`src/rtl/elastic_buffer_if.sv`:
```
// Ready/valid channel bundle used on both sides of the elastic buffer.
// master drives valid/data and observes ready; slave observes valid/data and drives ready.
interface elastic_buffer_if #(
  parameter int unsigned WIDTH = 32
);
  logic             valid;
  logic             ready;
  logic [WIDTH-1:0] data;

  modport master (output valid, output data, input ready);
  modport slave  (input valid, input data, output ready);
endinterface

```
`src/rtl/elastic_buffer.sv`:
```
// elastic_buffer: DEPTH-entry ready/valid FIFO stage with registered handshakes.
// up_ready, down_valid and count are registers; down_data is a mux over storage
// registers only, so no combinational path joins the up and down ports.
// Optional feature: define ELASTIC_BUFFER_FLUSH_EN to add a synchronous flush input
// that empties the buffer (pointers/count/handshakes) while keeping storage contents.
module elastic_buffer #(
  parameter int unsigned WIDTH = 32,
  parameter int unsigned DEPTH = 2,
  parameter string       NAME  = ""
) (
  input  logic                       clock,
  input  logic                       reset,
  elastic_buffer_if.slave            up,
  elastic_buffer_if.master           down,
  output logic [$clog2(DEPTH+1)-1:0] count
`ifdef ELASTIC_BUFFER_FLUSH_EN
  ,
  input  logic                       flush
`endif
);

  localparam int unsigned CW = $clog2(DEPTH + 1);
  localparam int unsigned PW = $clog2(DEPTH);

  logic [WIDTH-1:0] mem [DEPTH];
  logic [PW-1:0]    wr_ptr;
  logic [PW-1:0]    rd_ptr;
  logic             up_ready_q;
  logic             down_valid_q;
  logic             push_c;
  logic             pop_c;
  logic             flush_c;
  logic [CW-1:0]    count_next_c;
  logic [PW-1:0]    wr_ptr_inc_c;
  logic [PW-1:0]    rd_ptr_inc_c;

`ifdef ELASTIC_BUFFER_FLUSH_EN
  assign flush_c = flush;
`else
  assign flush_c = 1'b0;
`endif

  assign push_c     = up.valid & up_ready_q;
  assign pop_c      = down_valid_q & down.ready;
  assign up.ready   = up_ready_q;
  assign down.valid = down_valid_q;
  assign down.data  = mem[rd_ptr];

  // Pointer increment with wrap at DEPTH-1 (DEPTH need not be a power of two).
  always_comb begin
    wr_ptr_inc_c = wr_ptr + PW'(1);
    rd_ptr_inc_c = rd_ptr + PW'(1);
    if (wr_ptr == PW'(DEPTH - 1)) wr_ptr_inc_c = '0;
    if (rd_ptr == PW'(DEPTH - 1)) rd_ptr_inc_c = '0;
  end

  // Occupancy after this edge; simultaneous push and pop leave it unchanged.
  always_comb begin
    count_next_c = count;
    if (push_c && !pop_c) begin
      count_next_c = count + CW'(1);
    end else if (!push_c && pop_c) begin
      count_next_c = count - CW'(1);
    end
  end

  // Storage, pointers and registered handshakes; reset beats flush beats push/pop.
  always_ff @(posedge clock) begin
    if (reset) begin
      for (int unsigned i = 0; i < DEPTH; i++) begin
        mem[i] <= '0;
      end
      wr_ptr       <= '0;
      rd_ptr       <= '0;
      count        <= '0;
      down_valid_q <= 1'b0;
      up_ready_q   <= 1'b1;
    end else if (flush_c) begin
      wr_ptr       <= '0;
      rd_ptr       <= '0;
      count        <= '0;
      down_valid_q <= 1'b0;
      up_ready_q   <= 1'b1;
    end else begin
      if (push_c) begin
        mem[wr_ptr] <= up.data;
        wr_ptr      <= wr_ptr_inc_c;
      end
      if (pop_c) begin
        rd_ptr <= rd_ptr_inc_c;
      end
      count        <= count_next_c;
      down_valid_q <= (count_next_c != '0);
      up_ready_q   <= (count_next_c != CW'(DEPTH));
    end
  end

`ifndef SYNTHESIS
  // Overflow guard: a push must never be accepted while the buffer is full.
  always_ff @(posedge clock) begin
    if (!reset) begin
      assert (!(push_c && (count == CW'(DEPTH))))
        else $error("%s: push accepted while full", NAME);
    end
  end
`endif

endmodule
```
`src/flat_wrapper.sv`:
```
// flat-port wrapper written by rule: the top's interface ports become plain ports
module elastic_buffer_flat 
#(
  parameter int unsigned WIDTH = 32,
  parameter int unsigned DEPTH = 2,
  parameter string       NAME  = ""
)
  (clock, reset, count, up_valid, up_data, up_ready, down_valid, down_data, down_ready);
  elastic_buffer_if #(.WIDTH(WIDTH)) up_i ();
  elastic_buffer_if #(.WIDTH(WIDTH)) down_i ();
  input  logic clock;
  input  logic reset;
  output logic [$clog2(DEPTH+1)-1:0] count;
  input wire logic [$bits(up_i.valid)-1:0] up_valid;
  input wire logic [$bits(up_i.data)-1:0] up_data;
  output wire logic [$bits(up_i.ready)-1:0] up_ready;
  output wire logic [$bits(down_i.valid)-1:0] down_valid;
  output wire logic [$bits(down_i.data)-1:0] down_data;
  input wire logic [$bits(down_i.ready)-1:0] down_ready;
  assign up_i.valid = up_valid;
  assign up_i.data = up_data;
  assign up_ready = up_i.ready;
  assign down_valid = down_i.valid;
  assign down_data = down_i.data;
  assign down_i.ready = down_ready;
  elastic_buffer #(.WIDTH(WIDTH), .DEPTH(DEPTH), .NAME(NAME)) u_core (.clock(clock), .reset(reset), .up(up_i), .down(down_i), .count(count));
endmodule
```
`config.mk`:
```
export PLATFORM = ihp-sg13g2
export DESIGN_NAME = elastic_buffer_flat
export DESIGN_NICKNAME = d
export VERILOG_FILES = /design/src/rtl/elastic_buffer_if.sv /design/src/rtl/elastic_buffer.sv /design/src/flat_wrapper.sv
export SDC_FILE = /design/constraint.sdc
export NUM_CORES = 1
export LEC_CHECK = 0
export BUFFER_PORTS_ARGS = -buffer_cell sg13g2_buf_1
export CAP_MARGIN = 25
export CELL_PAD_IN_SITES_DETAIL_PLACEMENT = 2
export CELL_PAD_IN_SITES_GLOBAL_PLACEMENT = 2
export CORE_MARGIN = 24
export CORE_UTILIZATION = 41
export CTS_BUF_LIST = sg13g2_buf_16
export CTS_CLUSTER_DIAMETER = 60
export DETAILED_ROUTE_END_ITERATION = 8
export PLACE_DENSITY_LB_ADDON = 0.1
export SETUP_SLACK_MARGIN = 0.2
export SLEW_MARGIN = 20
export SYNTH_ARGS = -nofsm -noshare
export SYNTH_HDL_FRONTEND = slang
export SYNTH_SLANG_ARGS = --single-unit
```
`constraint.sdc`:
```
create_clock -name clock -period 1.7 [get_ports clock]
set_input_delay 0.085 -clock clock [delete_from_list [all_inputs] [get_ports clock]]
set_output_delay 0.085 -clock clock [all_outputs]
set_load 0.01 [all_outputs]
```
Word-level counts from Yosys, hierarchy flattened
Memory sizes are Yosys's and may differ from the RTL's. A register that Yosys moved wholly into a read port is not among the register bits.
Index checks and enable logic that the tools add are counted.

cells by class
  $add $sub $neg = 4
  equal/unequal tests = 1
  mux-type cells = 14
  bitwise operators = 2
  reductions and logical operators = 6

operator list
  cell                                                                number
  32-bit 2-to-1 mux                                                   1
  32-bit OR reduction                                                 1
  1-bit 2-to-1 mux                                                    11
  2-bit 2-to-1 mux                                                    2
  1-bit adder, second input constant                                  2
  2-bit by 1-bit adder with 2-bit output, second input constant       1
  1-bit AND                                                           2
  1-bit logical AND                                                   2
  1-bit zero test                                                     2
  2-bit inequality test, second input constant                        1
  2-bit nonzero test                                                  1
  2-bit by 1-bit subtractor with 2-bit output, second input constant  1

word-level totals
  flip-flop bits (word level) = 6
  RAM bits = 64
  input port bits = 36
  output and inout port bits = 36
  word-level logic and storage cells = 33
  memories kept = 1

memory list
  memory      words  width  read ports  clocked after Yosys merged registers in  wr ports  line                  source
  u_core.mem  2      32     1           1                                        2         elastic_buffer.sv:25  logic [WIDTH-1:0] mem [DEPTH];

Logic depth before layout (Yosys ltp)
Gate-level depths: netlist of run 1.

  depth after elaboration = 6
  gate-level depth with buffers = 6
  mapped depth without buffers = 4

Worst setup path after synthesis of run 1
Ideal clock, no wire load.

  path type = reg-to-reg
  start point = register u_core.up_ready_q, in the netlist u_core.up.ready
  end point = memory u_core.mem[0][0]
  setup time = 0.117 ns
  arrival time = 0.819 ns
  data required time = 1.583 ns
  setup slack = 0.764 ns
  stages on the path, launching flop included = 6
  buffers on the path = 1
  period minus slack after synthesis = 0.936 ns
  cell sequence = dfrbpq_1 > nand2_2 > nor3_2 > buf_8 > and2_1 > a21o_1

RTL lines
  item                      line                  source
  start: declaration        elastic_buffer.sv:28  logic up_ready_q;
  start signal: assignment  elastic_buffer.sv:94  up_ready_q <= (count_next_c != CW'(DEPTH));
  end: declaration          elastic_buffer.sv:25

==> metrics, run 1 <==
Req. time, crit path roughly 1.6 ns; Clock Sinks a little over 70; Power Total 0.005070 W; share of cells above drive strength 1 under 10%; Iteration-0 DRC Markers 107; Setup TNS 0 ns; die width about 170 µm; Area Overhead vs Synth 28.49%; die area 0.02929 mm²; register clock-pin slew on the reported worst setup and hold paths 0.02 ns; kind of critical path register to output port; worst-path cell chain buf_2 -> buf_1 -> mux2_1 -> buf_1; global-route wire length before repair approximately 21000 µm; hold crit path type input pin to register; drt wl/cell between 20 and 30 µm; Core ar. roughly 0.014 mm²; largest area contributor in the synthesized netlist dfrbpq_1; Finish-stage setup viols 0; pwr dens 634.7 mW/mm²; Seq/Total Area, Yosys roughly 56%; critical path depth in cells 4; Layout Skew 0.007689 ns; io pins about 70; vias in the first global route 2968; Post-DP HPWL slightly above 10000 µm; number of diodes 0; worst-path fanout max 8; setup bufs post-CTS 0; # nets final roughly 520; CTS Root Cell buf_16; number of routed nets with antenna violations 0; Area after DPL 0.007160 mm²; die height between 150 and 200 µm; via count 2623; Worst slew margin between 80% and 90%; H-tree levels 4; delay-heaviest family, CP buffers and inverters; WL final ~14000 µm; Tot GR Track Use 6.670%; Most used DFF post-synth dfrbpq_1; mapped cell area about 0.0062 mm²; syn avg cell area slightly below 20 µm²; Initial Utilization between 40 and 50%; Max Cap Viol 0; num tapcells 0; placed insts 469; WP buf/inv 3; CTS buffer count 17; drt via density ~5.3; DRC Markers 0; antenna violations before repair 0; Syn Inst Count 318; max-fanout violation count 1; CP max stage delay 0.27 ns; CP dominant cell by count buf_1; crit path time final 1.319 ns; CTS max path bufs 2; Post-Layout Inst Area about 0.0080 mm²; Skew-Pair Late Insertion Delay 0.21 ns; TritonCTS clock tree done; Max Slew Vio Count 0; top post-synthesis cells by area dfrbpq_1 (56%), mux2_1 (9.9%), a21o_1 (6.7%), and2_1 (4.7%), nand2b_1 (4.7%); Peak Freq 757.9 MHz; worst-margin pin slew roughly 0.32 ns; TritonRoute pass-1 iters 4; Yosys cell types 25; row cnt 31; FF-to-FF path depth 6; Routability Congestion approximately 0.48; Fin. Hold Viols 0; number of I/O port buffers just over 70; Synth top area share between 50 and 60%; synth cell count leaders dfrbpq_1 (71), mux2_1 (34), a21o_1 (33), nand2_1 (33); crit start category register; GRT overflow 0; CP max-delay cell dfrbpq_1; Leakage roughly 440 nW; number of cells on the worst hold path 3; post-route insts no fill 495; CP Capture Type output port; largest net degree at the start of global routing 17; unrepaired setup endpoints after global routing no; status complete, but fails checks; YS warnings 1; failing checks fanout limit; #FFs+latches synth just over 70; top-count cell post-synth dfrbpq_1; Max VDD drop roughly 17 mV; final worst-path cycle share between 70% and 80%; Critical Path AT 1.23 ns
metrics by stage:
| stage | setup slack, ns | util, % | hold slack [ns] |
|---|---|---|---|
| after floorplan | 0.7643 | - | 0.1806 |
| after global placement | 0.4315 | 49.72 | 0.2554 |
| after detailed placement | 0.3856 | 49.72 | 0.2590 |
| after CTS | 0.3231 | 55.42 | 0.02392 |
| after global routing | 0.2814 | 55.47 | 0.02199 |
| final | 0.3806 | 55.47 | 0.03833 |
layer usage:
layer   up-vias  wire (µm)  track usage (%)
Metal1     1405          -                -
Metal2     1194       8337            18.30
Metal3       24       5368            9.400
Metal4        0         79                0
Metal5        -          0                0
kinds of logic after synthesis:
kind of cell | Yosys count | synth area share [%]
compound gates | 68 | 11.97
mux | 34 | 9.924
flops | 71 | 55.95
simple gates | 115 | 15.76
buf+inv | 25 | 5.342
xor+xnor | 4 | 0.9340
other cells | 1 | 0.1168
state kept, by name, summed over array words and instances, names as in the netlist, named ones only:
register / flops
u_core.mem: 64
u_core.wr_ptr: 1
u_core.count: 2
u_core.rd_ptr: 1
u_core.down.valid: 1
u_core.up.ready: 1
layout make-up:
cell class / instances / area [µm²]
clock inverter: 9 / 48.99
tie: 71 / 515.3
sequential: 71 / 3478
fill: 876 / 6412
inverter: 3 / 16.33
multi-input combinational: 221 / 2406
timing repair buffer: 103 / 751.2
clock buffer: 17 / 771.1
where the power goes:
group	total [W]	switching (W)	internal (W)
logic	0.000494	0.000257	0.000237
clock network	0.00205	0.000591	0.00146
registers	0.00253	0.0000653	0.00246
repair_timing:
item | in CTS | in global routing
gates resized for setup | 0 | 1
hold endpoints to repair | 0 | 0
setup endpoints to repair | 0 | 1
hold buffers | 0 | 0
tightest hold or removal path, cell delays in order:
cell and delay [ns]:
buf_1 0.06, nand2_1 0.04, o21ai_1 0.04
placed cells by master, fill, tap and decap left out, drive strengths merged, types with 3 or more instances in the layout:
cell    count
inv        12
nand2      34
nor3        3
and2       32
o21ai      32
a21o       33
buf       120
nor2        9
tiehi      71
nand2b     32
mux2       34
dfrbpq     71
worst paths after layout:
check | to | start | slack [ns]
worst min-delay path | u_core.mem[1][13] | up_data[13] | 0.04
worst max register to register | u_core.mem[1][22] | u_core.up.ready | 0.45
worst min register to register | u_core.mem[1][31] | u_core.mem[1][31] | 0.30
worst max-delay path | down_data[10] | register | 0.38
Note: power is estimated with default switching activity, not from simulation.
==> run 2: changes to the inputs <==
--- a/config.mk
+++ b/config.mk
@@ -10,7 +10,7 @@
 export CELL_PAD_IN_SITES_DETAIL_PLACEMENT = 2
 export CELL_PAD_IN_SITES_GLOBAL_PLACEMENT = 2
 export CORE_MARGIN = 24
-export CORE_UTILIZATION = 41
+export CORE_UTILIZATION = 38
 export CTS_BUF_LIST = sg13g2_buf_16
 export CTS_CLUSTER_DIAMETER = 60
 export DETAILED_ROUTE_END_ITERATION = 8
==> constraint.sdc (replaced) <==
create_clock -name clock -period 1.25 [get_ports clock]
set_input_delay 0.0625 -clock clock [delete_from_list [all_inputs] [get_ports clock]]
set_output_delay 0.0625 -clock clock [all_outputs]
set_load 0.01 [all_outputs]
==> run 2 against run 1 <==
  * The run still ends with fanout limit unresolved
  * Cell area grew 2.7%
  * Worst setup slack lost 0.12 ns
  * Register-to-register slack lost 0.19 ns
  * Sequential power grew 36%
  * Clock-buffer cell count is the same
  * Worst hold slack lost 0.011 ns
  * Clock skew shrank 0.0035 ns
  * Critical path depth grew 2
  * Critical path type is now register to register
  * Critical endpoint is now u_core.mem[1][26]
  * Largest cell class unchanged
==> metrics, run 2 (synthesis gave the netlist of run 1 again) <==
num tapcells 0 (unchanged); register clock-pin slew on the reported worst setup and hold paths 0.02 ns (about the same); Iteration-0 DRC Markers 87 (was 107); die area 0.03094 mm² (was 0.02929 mm²); Largest Register u_core.mem (unchanged); Area Overhead vs Synth 31.96% (was 28.49%); crit start category register (unchanged); WL final 13180 µm (was 13790 µm); GRT overflow 0 (unchanged); number of diodes 0 (unchanged); reg-to-reg slack, setup 0.26 ns (was 0.45 ns); Filler cells 996 (was 876); largest net degree at the start of global routing 17 (unchanged); hold wc startpoint up_data[15] (was up_data[13]); unrepaired setup endpoints after global routing no (unchanged); drt via density 5.022 (was 5.299); Max Cap Viol 0 (unchanged); Metal2 usage 16.14% (was 18.30%); Peak Freq 1015 MHz; CTS Hold Buffers Added 0 (unchanged); Max Slew Vio Count 0 (unchanged); Skew-Pair Late Insertion Delay 0.21 ns (about the same); pwr dens 847.4 mW/mm² (was 634.7 mW/mm²); Finish-stage setup viols 0 (unchanged); Core ar. 0.01593 mm² (was 0.01440 mm²); Endpoint, Worst Hold u_core.mem[1][15] (was u_core.mem[1][13]); Routability Congestion 0.4991 (was 0.4774); failing checks fanout limit (unchanged); # nets final 531 (was 524); number of I/O port buffers 71 (unchanged); Clock Sinks 71 (unchanged); max-fanout violation count 1 (unchanged); Critical Path AT 1.06 ns (was 1.23 ns); top flop regs u_core.mem: 64 flops, u_core.count: 2 flops (unchanged); Initial Utilization 39.03% (was 43.17%); area of the multi-input gates 0.002413 mm² (was 0.002406 mm²); Seq. cell area 0.003482 mm² (was 0.003478 mm²); FF-to-FF End u_core.mem[1][26] (was u_core.mem[1][22]); vias in the first global route 2931 (was 2968); worst-path fanout max 8 (unchanged); CTS buffer count 17 (unchanged); CTS Root Cell buf_16 (unchanged); kind of critical path register to register (was register to output port); Metal4 usage 0% (unchanged); CTS max path bufs 2 (unchanged); Metal3 usage 8.866% (was 9.400%); FF-to-FF path depth 6 (unchanged); reg2reg start u_core.up.ready (unchanged); commonest non-fill, non-tap cells in the layout buf_1 (89), tiehi (71), dfrbpq_1 (69), mux2_1 (34), a21o_1 (33) (was buf_1 (101), dfrbpq_1 (71), tiehi (71), mux2_1 (34)); Leakage 523.5 nW (was 435.7 nW); Worst slew margin 92.25% (was 87.29%); Post-DP HPWL 10340 µm (was 10270 µm); max FFs per register 64 (unchanged); CP Capture Type register (was output port); hold crit path type input pin to register (unchanged); via count 2521 (was 2623); H-tree levels 4 (unchanged); Max VDD drop 33.56 mV (was 17.37 mV); io pins 72 (unchanged); antenna violations before repair 0 (unchanged); Setup TNS 0 ns (unchanged); TritonCTS clock tree done (unchanged); number of cells on the worst hold path 3 (unchanged); Layout Skew 0.004196 ns (was 0.007689 ns); number of routed nets with antenna violations 0 (unchanged); drt wl/cell 26.25 µm (was 27.85 µm); Fin. Hold Viols 0 (unchanged); grt peak-use layer Metal2 (unchanged); Layout Utilization 51.50% (was 55.47%); row cnt 33 (was 31); worst-margin pin slew 0.1944 ns (was 0.3188 ns); Req. time, crit path 1.33 ns (was 1.62 ns); die width 175.9 µm (was 171.1 µm); crit path time final around 1 ns; status complete, but fails checks (unchanged); global-route wire length before repair 20960 µm (was 21400 µm); Tot GR Track Use 6.043% (was 6.670%); final worst-path cycle share 78.81%; DRC Markers 0 (unchanged); die height 175.9 µm (was 171.1 µm); commonest non-fill, non-tap cell in the layout buf_1 (unchanged); share of cells above drive strength 1 8.964% (was 4.444%); TritonRoute pass-1 iters 4 (unchanged)
## run 2: area by class of cell
class,instances,share of cell area (%)
Clock buffer,17,9.401
Tie cell,71,6.282
Timing Repair Buffer,110,11.66
Inverter,3,0.1991
Multi-Input combinational cell,221,29.42
Sequential cell,71,42.45
Clock inverter,9,0.5972
## run 2: worst max-delay path, cell delays in order (launching register included)
cell	delay (ns)
dfrbpq_2	0.19
nand2_2	0.08
nor3_2	0.20
buf_8	0.14
buf_4	0.11
nand2_1	0.08
o21ai_1	0.05
## run 2: worst max path at each step
stage | from | slack (ns) | end | cells after the start
after floorplan | u_core.up.ready | 0.31 | u_core.mem[0][0] | 5
after detailed placement | u_core.up.ready | 0.04 | u_core.mem[1][21] | 6
after global placement | u_core.up.ready | 0.14 | u_core.mem[1][3] | 6
after global routing | u_core.up.ready | 0.19 | u_core.mem[1][7] | 6
final | u_core.up.ready | 0.26 | u_core.mem[1][26] | 6
after CTS | register | 0.21 | down_data[11] | 4
## run 2: power breakdown
group	switching (W)	internal, W
sequential	0.0000830	0.00335
clock	0.000813	0.00198
combinational	0.000351	0.000371
total	0.00125	0.00570
## run 2: repair_timing
| action | CTS | global route |
|---|---|---|
| setup endpoints to repair | 84 | 36 |
| setup buffers | 6 | 0 |
| pin swaps | 2 | 1 |
| gates resized for setup | 12 | 21 |
## run 2: per-stage QoR
stage          hold slack, ns  instances  power [W]  worst slack (ns)  instance area [µm²]
4_1_cts               0.01045        502   0.006991            0.2124                 8092
3_5_place_dp           0.2414        470   0.004153           0.04383                 7194
6_report              0.02690        502   0.006951            0.2648                 8203
5_1_grt               0.01282        502   0.007194            0.1886                 8203
3_3_place_gp           0.2295        470   0.004132            0.1435                 7194
2_1_floorplan          0.1581        388   0.003916            0.3143                 6724
## run 2: metal layers
layer / vias up / routed length, µm
Metal2: 1103 / 7876
Metal4: 0 / 0
Metal1: 1418 / -
Metal3: 0 / 5304
Metal5: - / 0
==> run 3: changes to the inputs <==
--- a/config.mk
+++ b/config.mk
@@ -10,7 +10,7 @@
 export CELL_PAD_IN_SITES_DETAIL_PLACEMENT = 2
 export CELL_PAD_IN_SITES_GLOBAL_PLACEMENT = 2
 export CORE_MARGIN = 24
-export CORE_UTILIZATION = 38
+export CORE_UTILIZATION = 34
 export CTS_BUF_LIST = sg13g2_buf_16
 export CTS_CLUSTER_DIAMETER = 60
 export DETAILED_ROUTE_END_ITERATION = 8
==> constraint.sdc (replaced) <==
create_clock -name clock -period 0.8 [get_ports clock]
set_input_delay 0.04 -clock clock [delete_from_list [all_inputs] [get_ports clock]]
set_output_delay 0.04 -clock clock [all_outputs]
set_load 0.01 [all_outputs]
==> run 3 against run 2 <==
  * The flow finishes with violations (fanout limit, setup timing)
  * Worst setup slack worse by 0.43 ns
  * Non-clock buffer count is 43 higher
  * Critical endpoint is now u_core.down.valid
  * Largest cell class unchanged
  * First-iteration DRC count grew 14%
  * Sequential share of layout area fell by 6.6 points
  * Sequential power rose by 57%
  * Cell area grew 18%
==> metrics, run 3 (synthesis gave the netlist of run 1 again) <==
largest net degree at the start of global routing 17 (unchanged); Filler cells 1043 (was 996); max FFs per register 64 (unchanged); die width 183.2 µm (was 175.9 µm); Power Total 0.01172 W (was 0.006951 W); CP max stage delay 0.19 ns (was 0.20 ns); DRC Markers 0 (unchanged); crit path time final 0.9682 ns (was 0.9852 ns); CTS buffer count 17 (unchanged); top flop regs u_core.mem: 64 flops, u_core.count: 2 flops (unchanged); CTS max path bufs 2 (unchanged); global-route wire length before repair 23180 µm (was 20960 µm); number of diodes 0 (unchanged); Tot GR Track Use 6.259% (was 6.043%); num tapcells 0 (unchanged); Seq pwr share 45.9% (was 49.4%); register clock-pin slew on the reported worst setup and hold paths 0.03 ns (was 0.02 ns); Endpoint, Worst Hold u_core.mem[1][1] (was u_core.mem[1][15]); commonest non-fill, non-tap cell in the layout tiehi (was buf_1); switching share of total power 18.73% (was 17.95%); worst-path fanout max 5 (was 8); via count 2765 (was 2521); GRT overflow 0 (unchanged); Skew-Pair Late Insertion Delay 0.22 ns (was 0.21 ns); Finish-stage setup viols 99 (was 0); switching power total 0.002194 W (was 0.001248 W); row cnt 35 (was 33); post-route insts no fill 550 (was 502); internal power 0.009524 W (was 0.005703 W); Setup WS post-layout -0.1682 ns (was 0.2648 ns); Hold Slack 0.009685 ns (was 0.02690 ns); kind of critical path register to register (unchanged); Fin. Hold Viols 0 (unchanged); Layout Utilization 54.45% (was 51.50%); drt via density 5.027 (was 5.022); Initial Utilization 34.83% (was 39.03%); Peak Freq 1033 MHz (was 1015 MHz); Critical Path AT 1.04 ns (was 1.06 ns); die area 0.03357 mm² (was 0.03094 mm²); status complete, but fails checks (unchanged); Post-DP HPWL 10820 µm (was 10340 µm); Iteration-0 DRC Markers 99 (was 87); worst-path cell chain nand2_2 -> buf_1 -> buf_8 -> nor2b_2 -> mux2_1 -> a221oi_1 (was nand2_2 -> nor3_2 -> buf_8 -> buf_4 -> nand2_1 -> o21ai_1); WP buf/inv 2 (unchanged); vias in the first global route 3200 (was 2931); number of routed nets with antenna violations 0 (unchanged); H-tree levels 4 (unchanged); Area Overhead vs Synth 56.30% (was 31.96%); Worst slew margin 92.84% (was 92.25%); hold crit path type input pin to register (unchanged); die height 183.2 µm (was 175.9 µm); number of cells on the worst hold path 3 (unchanged); final worst-path cycle share 121.0% (was 78.81%); number of I/O port buffers 71 (unchanged); reg-to-reg slack, setup -0.17 ns (was 0.26 ns); Clock Sinks 71 (unchanged); Clock power frac 38.2% (was 40.2%); hold wc startpoint up_data[1] (was up_data[15]); reg2reg start u_core.up.ready (unchanged); drt wl/cell 28.02 µm (was 26.25 µm); WL final 15410 µm (was 13180 µm); Routability Congestion 0.4995 (was 0.4991); antenna violations before repair 0 (unchanged); commonest non-fill, non-tap cells in the layout tiehi (71), dfrbpq_1 (66), buf_1 (57), buf_2 (38) (was buf_1 (89), tiehi (71), dfrbpq_1 (69), mux2_1 (34), a21o_1 (33)); unrepaired setup endpoints after global routing yes (was no); Largest Register u_core.mem (unchanged); Seq. cell area 0.003487 mm² (was 0.003482 mm²); CTS Root Cell buf_16 (unchanged); Max Slew Vio Count 0 (unchanged); crit start category register (unchanged); # nets final 574 (was 531); Layout Skew 0.009414 ns (was 0.004196 ns); pwr dens 1206 mW/mm² (was 847.4 mW/mm²); max-fanout violation count 1 (unchanged); Max VDD drop 13.02 mV (was 33.56 mV); Leakage 591.0 nW (was 523.5 nW); Gate power share 16.0% (was 10.4%); CP max-delay cell dfrbpq_2 (was nor3_2); io pins 72 (unchanged); TritonCTS clock tree done (unchanged); FF-to-FF End u_core.down.valid (was u_core.mem[1][26]); TritonRoute pass-1 iters 4 (unchanged); placed insts 486 (was 470); worst-margin pin slew 0.1796 ns (was 0.1944 ns); Core ar. 0.01784 mm² (was 0.01593 mm²); CP Capture Type register (unchanged); Max Cap Viol 0 (unchanged); failing checks fanout limit, setup timing (was fanout limit); area of the multi-input gates 0.002500 mm² (was 0.002413 mm²); share of cells above drive strength 1 23.27% (was 8.964%); Setup WS pre-CTS -0.2094 ns (was 0.04383 ns); Req. time, crit path 0.87 ns (was 1.33 ns); critical path depth in cells 6 (unchanged); FF-to-FF path depth 6 (unchanged); delay-heaviest family, CP buffers and inverters (was simple AND/OR/NAND/NOR gates)
==> run 3: changes by cell type in the layout (fill, tap and decap cells not counted), moves of 5 or more <==
cell / change
dlygate4sd3_1: +19
buf_4: -5
nand2_1: -20
buf_2: +29
buf_8: +15
nand2_2: +20
inv_1: +5
buf_1: -32
buf_16: +17
==> run 3: power by group through the flow <==
stage	combinational, W	sequential (W)	clock, W
2_1_floorplan	0.000798	0.00537	0
3_3_place_gp	0.00132	0.00538	0
3_5_place_dp	0.00135	0.00540	0
4_1_cts	0.00176	0.00537	0.00453
5_1_grt	0.00203	0.00540	0.00469
6_report	0.00187	0.00537	0.00447
==> run 3: timing repair <==
action | 4_1_cts | 5_1_grt
pin swaps | 11 | 3
setup endpoints to repair | 107 | 107
gates resized for setup | 94 | 15
setup buffers | 9 | 5
hold buffers | 16 | 3
endpoints found under the hold margin | 16 | 3
==> run 3: cell type report <==
cell class / instances / area share, %
flip-flops and latches: 71 / 35.89
multi-input cells: 221 / 25.73
repair buffers: 153 / 24.18
clock buffers: 17 / 7.937
tie cells: 71 / 5.303
clock inverters: 14 / 0.7843
inverters: 3 / 0.1681
==> run 3: worst register-to-register path: stages, from the launching register on <==
cell	delay (ns)
dfrbpq_2	0.19
nand2_2	0.09
buf_1	0.11
buf_8	0.09
nor2b_2	0.09
mux2_1	0.11
a221oi_1	0.15
==> run 3: layer usage <==
| metal | up-vias | routed length, µm | global-route usage [%] |
|---|---|---|---|
| Metal3 | 8 | 6098 | 9.019 |
| Metal2 | 1250 | 9292 | 16.92 |
| Metal5 | - | 0 | 0 |
| Metal4 | 0 | 22 | 0 |
| Metal1 | 1507 | - | - |
==> run 3: how the worst max path moves through the flow <==
stage,start,endpoint,slack [ns]
6_report,u_core.up.ready,u_core.down.valid,-0.17
5_1_grt,u_core.up.ready,u_core.mem[1][9],-0.23
4_1_cts,u_core.up.ready,u_core.mem[0][5],-0.12
3_5_place_dp,u_core.up.ready,u_core.mem[1][9],-0.21
3_3_place_gp,u_core.up.ready,u_core.mem[0][6],-0.12
2_1_floorplan,u_core.up.ready,u_core.mem[0][0],-0.11
==> run 3: through the flow <==
| stage | TNS (ns) | instance area, µm² |
|---|---|---|
| after floorplan | -5.591 | 6782 |
| after global placement | -5.389 | 7684 |
| after detailed placement | -8.894 | 7684 |
| after CTS | -8.882 | 9451 |
| after global routing | -13.90 | 9716 |
| final | -9.551 | 9716 |
